<file path="config.mk">
export PLATFORM = ihp-sg13g2
export DESIGN_NAME = ofm_writer_flat
export DESIGN_NICKNAME = d
export VERILOG_FILES = /design/src/rtl/ofm_writer_if.sv /design/src/rtl/ofm_writer.sv /design/src/flat_wrapper.sv
export SDC_FILE = /design/constraint.sdc
export NUM_CORES = 1
export LEC_CHECK = 0
export ABC_AREA = 1
export BUFFER_PORTS_ARGS = -buffer_cell sg13g2_buf_4
export CORE_MARGIN = 20
export CORE_UTILIZATION = 40
export CTS_CLUSTER_DIAMETER = 100
export DETAILED_ROUTE_END_ITERATION = 7
export PLACE_DENSITY = 0.63
export SYNTH_ARGS = -nofsm -noshare
export SYNTH_HDL_FRONTEND = slang
export SYNTH_SLANG_ARGS = --single-unit
</file>
<file path="constraint.sdc">
create_clock -name clk -period 4.5 [get_ports clk]
set_clock_uncertainty 0.15 [all_clocks]
set_input_delay 1.35 -clock clk [delete_from_list [all_inputs] [get_ports clk]]
set_output_delay 1.35 -clock clk [all_outputs]
set_load 0.05 [all_outputs]
</file>
<file path="src/rtl/ofm_writer_if.sv">
// ----------------------------------------------------------------------------
// ofm_writer_if
// Result stream from the PE array into the OFM writer (valid/ready).
//   res_valid : producer has a result word
//   res_data  : result word (DATA_W bits)
//   res_ready : writer accepts res_data this cycle
// Modports: master = PE result producer, slave = ofm_writer.
// ----------------------------------------------------------------------------
interface ofm_writer_if #(
    parameter int DATA_W = 32
);
    logic              res_valid;
    logic [DATA_W-1:0] res_data;
    logic              res_ready;

    modport master (
        output res_valid,
        output res_data,
        input  res_ready
    );

    modport slave (
        input  res_valid,
        input  res_data,
        output res_ready
    );
endinterface

</file>
<file path="src/rtl/ofm_writer.sv">
// ----------------------------------------------------------------------------
// ofm_writer
// Buffers the PE result stream in a small FIFO and drives the layer OFM
// store write port (adr/in/we) with sequential addresses from a base.
// When every word of the layer has been issued it raises the level
// done/number pair the store waits on before dumping its file.
//
// Ports:
//   clk, rst_n          clock, asynchronous active-low reset
//   start               1-cycle pulse, sampled only in IDLE/DONE
//   base_adr            first write address (latched on start)
//   word_cnt            words to write this layer (latched on start)
//   layer_num           layer index, reported on number when done
//   res                 result stream (ofm_writer_if.slave)
//   mem_hold            store busy: no write issues while high
//   adr / in / we       registered store write port
//   done / number       level completion flag and latched layer index
//   busy                high while a layer is running
//   err_overrun         sticky: an out-of-range write was suppressed
//
// Configuration macro OFM_WR_RELU_EN: when defined, words with MSB set
// (signed negative) are replaced by zero on their way to the store.
// ----------------------------------------------------------------------------
module ofm_writer #(
    parameter int DATA_W     = 32,
    parameter int ADR_W      = 32,
    parameter int FIFO_DEPTH = 4,
    parameter int MEM_WORDS  = 512
) (
    input  logic              clk,
    input  logic              rst_n,
    input  logic              start,
    input  logic [ADR_W-1:0]  base_adr,
    input  logic [31:0]       word_cnt,
    input  logic [31:0]       layer_num,
    ofm_writer_if.slave       res,
    input  logic              mem_hold,
    output logic [ADR_W-1:0]  adr,
    output logic [DATA_W-1:0] in,
    output logic              we,
    output logic              done,
    output logic [31:0]       number,
    output logic              busy,
    output logic              err_overrun
);

    localparam int PTR_W = $clog2(FIFO_DEPTH);
    // Extra bit so addresses equal to 2^ADR_W-1 still compare correctly.
    localparam logic [ADR_W:0] MEM_LIMIT = (ADR_W+1)'(MEM_WORDS);

    typedef enum logic [1:0] {
        ST_IDLE = 2'd0,
        ST_RUN  = 2'd1,
        ST_DONE = 2'd2
    } state_t;

    state_t            state_r;
    logic [ADR_W-1:0]  base_r;
    logic [31:0]       count_r;
    logic [31:0]       layer_r;
    logic [31:0]       acc_cnt_r;
    logic [31:0]       wr_cnt_r;
    logic [DATA_W-1:0] fifo_mem_r [FIFO_DEPTH];
    // Pointers carry one wrap bit to tell full from empty.
    logic [PTR_W:0]    wr_ptr_r;
    logic [PTR_W:0]    rd_ptr_r;

    logic              fifo_full_s;
    logic              fifo_empty_s;
    logic              res_ready_s;
    logic              push_s;
    logic              pop_s;
    logic [DATA_W-1:0] head_raw_s;
    logic [DATA_W-1:0] head_s;
    logic [ADR_W-1:0]  wr_adr_s;
    logic              in_range_s;
    logic              done_cond_s;

    // FIFO status, handshake, pop decision and write address generation.
    always_comb begin
        fifo_empty_s = (wr_ptr_r == rd_ptr_r);
        fifo_full_s  = (wr_ptr_r[PTR_W] != rd_ptr_r[PTR_W]) &&
                       (wr_ptr_r[PTR_W-1:0] == rd_ptr_r[PTR_W-1:0]);

        if (state_r == ST_RUN) begin
            res_ready_s = !fifo_full_s && (acc_cnt_r < count_r);
            pop_s       = !fifo_empty_s && !mem_hold;
        end else begin
            res_ready_s = 1'b0;
            pop_s       = 1'b0;
        end
        push_s = res.res_valid && res_ready_s;

        head_raw_s = fifo_mem_r[rd_ptr_r[PTR_W-1:0]];
`ifdef OFM_WR_RELU_EN
        if (head_raw_s[DATA_W-1]) begin
            head_s = '0;
        end else begin
            head_s = head_raw_s;
        end
`else
        head_s = head_raw_s;
`endif

        // Address wraps modulo 2^ADR_W; range check happens after the wrap.
        wr_adr_s    = base_r + ADR_W'(wr_cnt_r);
        in_range_s  = ({1'b0, wr_adr_s} < MEM_LIMIT);
        done_cond_s = (wr_cnt_r == count_r) && fifo_empty_s;
    end

    assign res.res_ready = res_ready_s;

    // Layer FSM, result FIFO and registered store write port.
    always_ff @(posedge clk or negedge rst_n) begin
        if (!rst_n) begin
            state_r     <= ST_IDLE;
            base_r      <= '0;
            count_r     <= 32'd0;
            layer_r     <= 32'd0;
            acc_cnt_r   <= 32'd0;
            wr_cnt_r    <= 32'd0;
            wr_ptr_r    <= '0;
            rd_ptr_r    <= '0;
            for (int i = 0; i < FIFO_DEPTH; i++) begin
                fifo_mem_r[i] <= '0;
            end
            adr         <= '0;
            in          <= '0;
            we          <= 1'b0;
            done        <= 1'b0;
            number      <= 32'd0;
            busy        <= 1'b0;
            err_overrun <= 1'b0;
        end else begin
            we <= 1'b0;

            if (push_s) begin
                fifo_mem_r[wr_ptr_r[PTR_W-1:0]] <= res.res_data;
                wr_ptr_r  <= wr_ptr_r + (PTR_W+1)'(1);
                acc_cnt_r <= acc_cnt_r + 32'd1;
            end

            if (pop_s) begin
                rd_ptr_r <= rd_ptr_r + (PTR_W+1)'(1);
                wr_cnt_r <= wr_cnt_r + 32'd1;
                // Out-of-range words are consumed and counted but never written.
                if (in_range_s) begin
                    we  <= 1'b1;
                    in  <= head_s;
                    adr <= wr_adr_s;
                end else begin
                    err_overrun <= 1'b1;
                end
            end

            case (state_r)
                ST_IDLE, ST_DONE: begin
                    if (start) begin
                        base_r      <= base_adr;
                        count_r     <= word_cnt;
                        layer_r     <= layer_num;
                        acc_cnt_r   <= 32'd0;
                        wr_cnt_r    <= 32'd0;
                        wr_ptr_r    <= '0;
                        rd_ptr_r    <= '0;
                        err_overrun <= 1'b0;
                        if (word_cnt != 32'd0) begin
                            state_r <= ST_RUN;
                            done    <= 1'b0;
                            busy    <= 1'b1;
                        end else begin
                            state_r <= ST_DONE;
                            done    <= 1'b1;
                            number  <= layer_num;
                            busy    <= 1'b0;
                        end
                    end else begin
                        state_r <= state_r;
                    end
                end
                ST_RUN: begin
                    // start is deliberately ignored while a layer is running.
                    if (done_cond_s) begin
                        state_r <= ST_DONE;
                        done    <= 1'b1;
                        number  <= layer_r;
                        busy    <= 1'b0;
                    end else begin
                        state_r <= ST_RUN;
                    end
                end
                default: begin
                    state_r <= ST_IDLE;
                    done    <= 1'b0;
                    busy    <= 1'b0;
                end
            endcase
        end
    end

endmodule
</file>
<file path="src/flat_wrapper.sv">
// flat-port wrapper written by rule: the top's interface ports become plain ports
module ofm_writer_flat 
#(
    parameter int DATA_W     = 32,
    parameter int ADR_W      = 32,
    parameter int FIFO_DEPTH = 4,
    parameter int MEM_WORDS  = 512
)
  (clk, rst_n, start, base_adr, word_cnt, layer_num, mem_hold, adr, in, we, done, number, busy, err_overrun, res_res_valid, res_res_data, res_res_ready);
  ofm_writer_if #(.DATA_W(DATA_W)) res_i ();
  input  logic clk;
  input  logic rst_n;
  input  logic start;
  input  logic [ADR_W-1:0] base_adr;
  input  logic [31:0] word_cnt;
  input  logic [31:0] layer_num;
  input  logic mem_hold;
  output logic [ADR_W-1:0] adr;
  output logic [DATA_W-1:0] in;
  output logic we;
  output logic done;
  output logic [31:0] number;
  output logic busy;
  output logic err_overrun;
  input wire logic [$bits(res_i.res_valid)-1:0] res_res_valid;
  input wire logic [$bits(res_i.res_data)-1:0] res_res_data;
  output wire logic [$bits(res_i.res_ready)-1:0] res_res_ready;
  assign res_i.res_valid = res_res_valid;
  assign res_i.res_data = res_res_data;
  assign res_res_ready = res_i.res_ready;
  ofm_writer #(.DATA_W(DATA_W), .ADR_W(ADR_W), .FIFO_DEPTH(FIFO_DEPTH), .MEM_WORDS(MEM_WORDS)) u_core (.clk(clk), .rst_n(rst_n), .start(start), .base_adr(base_adr), .word_cnt(word_cnt), .layer_num(layer_num), .res(res_i), .mem_hold(mem_hold), .adr(adr), .in(in), .we(we), .done(done), .number(number), .busy(busy), .err_overrun(err_overrun));
endmodule
</file>
==> results.toml <==
[synth]
syn-num-nets = 2374
ys_seq_area_share_pct = 54.3
ys.flop_type = "dfrbpq_1"
synth_comb_area_leader = "simple AND/OR/NAND/NOR gates"
synth.avg_cell_area_um2 = 15.9
synthMuxAreaShare_pct = 3.10
synth_top_area_share_pct = 54.3
synthXorXnorAreaFrac_pct = 1.83
synth_area_leaders = "dfrbpq_1, nand2_1, o21ai_1"
synthSimpleGateAreaFrac_pct = 21.2
yosys.area.top_type = "dfrbpq_1"
netlist-cell-type-count = 36
synth_area_um2 = 35700
ys_ff_latch = 396
synth_cells = 2241
yosysWarnings = 1
synth_compound_area_share_pct = 10.9

[route]
first_pass_iters = 7
drc = 0
via_per_inst = 6.19
drtIter0Drc = 744
final_antenna_net_count = 0
wirelength_mm = 75.0
wl_per_cell_um = 28.9
vias = 16100

[clock_network]
root_buffer = "buf_16"
cts_sinks = 396
hold_buffers = 0
path_clk_slew_ns = 0.02
clkLatencyLatePin_ns = 0.29
cts_htree_levels = 3
clockBufferDepth = 3
cts_tree = "built"
numCtsBuffers = 59

[floorplanning]
num_rows = 78
ios = 234
die_area_um2 = 115000
die_h_um = 339
core_um2 = 88000
initial_core_util_pct = 40.6
tapCellCount = 0
die_x_um = 339

[timing]
rsz0062_at_grt = "false"
period_minus_slack_ns = 4.16
slew_headroom_pct = 78.2
hold_viol = 0
slew_viol_final = 0
max_freq_mhz = 240
drv_fanout = 0
fin_crit_sh_pct = 92.5
final-setup-viol-count = 0
tns_ns = 0
tightest_slew_ns = 0.546

[flow_run]
drv_cap = 0

[power_and_ir_drop]
leakagePower_uw = 3.15
sw_frac_of_total_pct = 23.4
pwr-share-clk_pct = 27.5
p_seq_share_pct = 54.7
p_sw_uw = 2690
power_density_nw_per_um2 = 275
ir_drop_mv = 4.23
p_int_uw = 8820
p_comb_share_pct = 17.8

[layout]
fin_area_um2 = 41900
final_common_cell = "nand2_1"
drive_above_1_share_pct = 14.1
n_antenna_cell = 0
area_delta_synth_final_pct = 17.2
mostFrequentLayoutCells = "nand2_1, dfrbpq_1, o21ai_1"
final_nets = 2722

[critical_path]
crit_arrival_ns = 4.17
start_kind = "primary input"
critPathCaptureType = "flip-flop"
critical_path_class = "in2reg"
crit_slowest_cell = "nor3_2"
critPathMostFrequentCell = "nand2_2"
cpPeakStageDelay_ns = 0.19
reg2reg_depth = 35
cp_max_fo = 3
cp.required_ns = 4.51

[outcome]
status = "completed"

[placement]
placed_area_um2 = 38900
gp_congestion = 0.540
dpl.hpwl_mm = 59.4
io_buffers = 233

[global_route]
grt_antenna_before_repair = 0
grt_overflow = 0
grt_max_degree = 9
grt_pass1_vias = 16500
grt_pass1_wl_mm = 116
grt_usage_pct = 8.42

[worst_hold_path]
hold_depth = 1
hold_path.class = "reg2reg"
-- through the flow --
| step | utilization (%) | setup slack [ns] | total power (µW) | instances | hold WS (ns) |
|---|---|---|---|---|---|
| floorplan | - | 0.511 | 7790 | 2241 | 0.118 |
| global placement | 44.2 | 0.188 | 8300 | 2528 | 0.118 |
| detailed placement | 44.2 | 0.109 | 8360 | 2528 | 0.120 |
| CTS | 47.5 | 0.344 | 11600 | 2595 | 0.128 |
| global route | 47.6 | 0.00822 | 12000 | 2595 | 0.136 |
| finish | 47.6 | 0.338 | 11500 | 2595 | 0.125 |
-- cell type report --
type	instances	area (µm²)
Clock buffer	65	2950
Clock inverter	2	14.5
Fill cell	5121	46200
Inverter	239	1340
Multi-Input combinational cell	1450	13200
Sequential cell	396	19400
Timing Repair Buffer	443	4920
-- worst max-delay path, delay by kind of cell --
| family | cells | cell delay [ns] |
|---|---|---|
| buffers and inverters | 2 | 0.12 |
| and+or+nand+nor | 34 | 2.70 |
-- synth_stat cells, types with 33 or more instances --
master    number
nor2b_1       38
mux2_1        61
buf_1        114
dfrbpq_1     396
a21oi_1       41
nand3_1       33
a22oi_1       51
nand4_1       54
nand2_1      473
o21ai_1      317
nor3_1        66
nor2_1       158
inv_1        234
-- flip-flops by register name, summed over array words and instances, names as in the netlist, 2 cells and up --
| register | count |
|---|---|
| u_core.acc_cnt_r | 32 |
| u_core.adr | 32 |
| u_core.in | 32 |
| u_core.count_r | 32 |
| u_core.wr_cnt_r | 32 |
| u_core.state_r | 2 |
| u_core.wr_ptr_r | 3 |
| u_core.rd_ptr_r | 3 |
| u_core.base_r | 32 |
| u_core.number | 32 |
| u_core.layer_r | 32 |
| u_core.fifo_mem_r | 128 |
-- kinds of logic after synthesis --
group	Yosys count
flip-flops	396
multiplexers	61
buffers and inverters	395
XOR/XNOR	45
AO/OA/AOI/OAI	417
AND/OR/NAND/NOR	927
-- final timing paths --
| kind | from | end | slack [ns] |
|---|---|---|---|
| worst max register to register | u_core.wr_cnt_r[0] | u_core.in[1] | 0.51 |
| min in group asynchronous | rst_n | u_core.count_r[23] | 1.28 |
| worst min register to register | u_core.adr[22] | u_core.adr[22] | 0.13 |
| worst min-delay path | u_core.adr[22] | u_core.adr[22] | 0.13 |
| worst max-delay path | mem_hold | u_core.wr_cnt_r[31] | 0.34 |
| max in group asynchronous | rst_n | u_core.adr[10] | 2.06 |
-- power groups by stage --
| stage | clock, µW | combinational, µW | sequential (µW) |
|---|---|---|---|
| floorplan | 0 | 1590 | 6200 |
| global placement | 0 | 1980 | 6320 |
| detailed placement | 0 | 2030 | 6340 |
| CTS | 3210 | 2040 | 6310 |
| global route | 3330 | 2320 | 6370 |
| finish | 3170 | 2050 | 6300 |
-- metal layers --
layer / up-vias / global-route usage (%) / routed length (µm) / part of all wire [%]
Metal2: 7453 / 20.8 / 39600 / 53
Metal5: - / 0 / 0 / 0
Metal3: 305 / 13.5 / 33500 / 45
Metal1: 8306 / - / - / -
Metal4: 0 / 0.0990 / 1980 / 2.6
-- what timing repair did --
item                                    4_1_cts  5_1_grt
endpoints found under the setup margin        0       41
gates resized for setup                       0        6
setup buffers                                 0        0
Note: power is estimated with default switching activity, not from simulation.
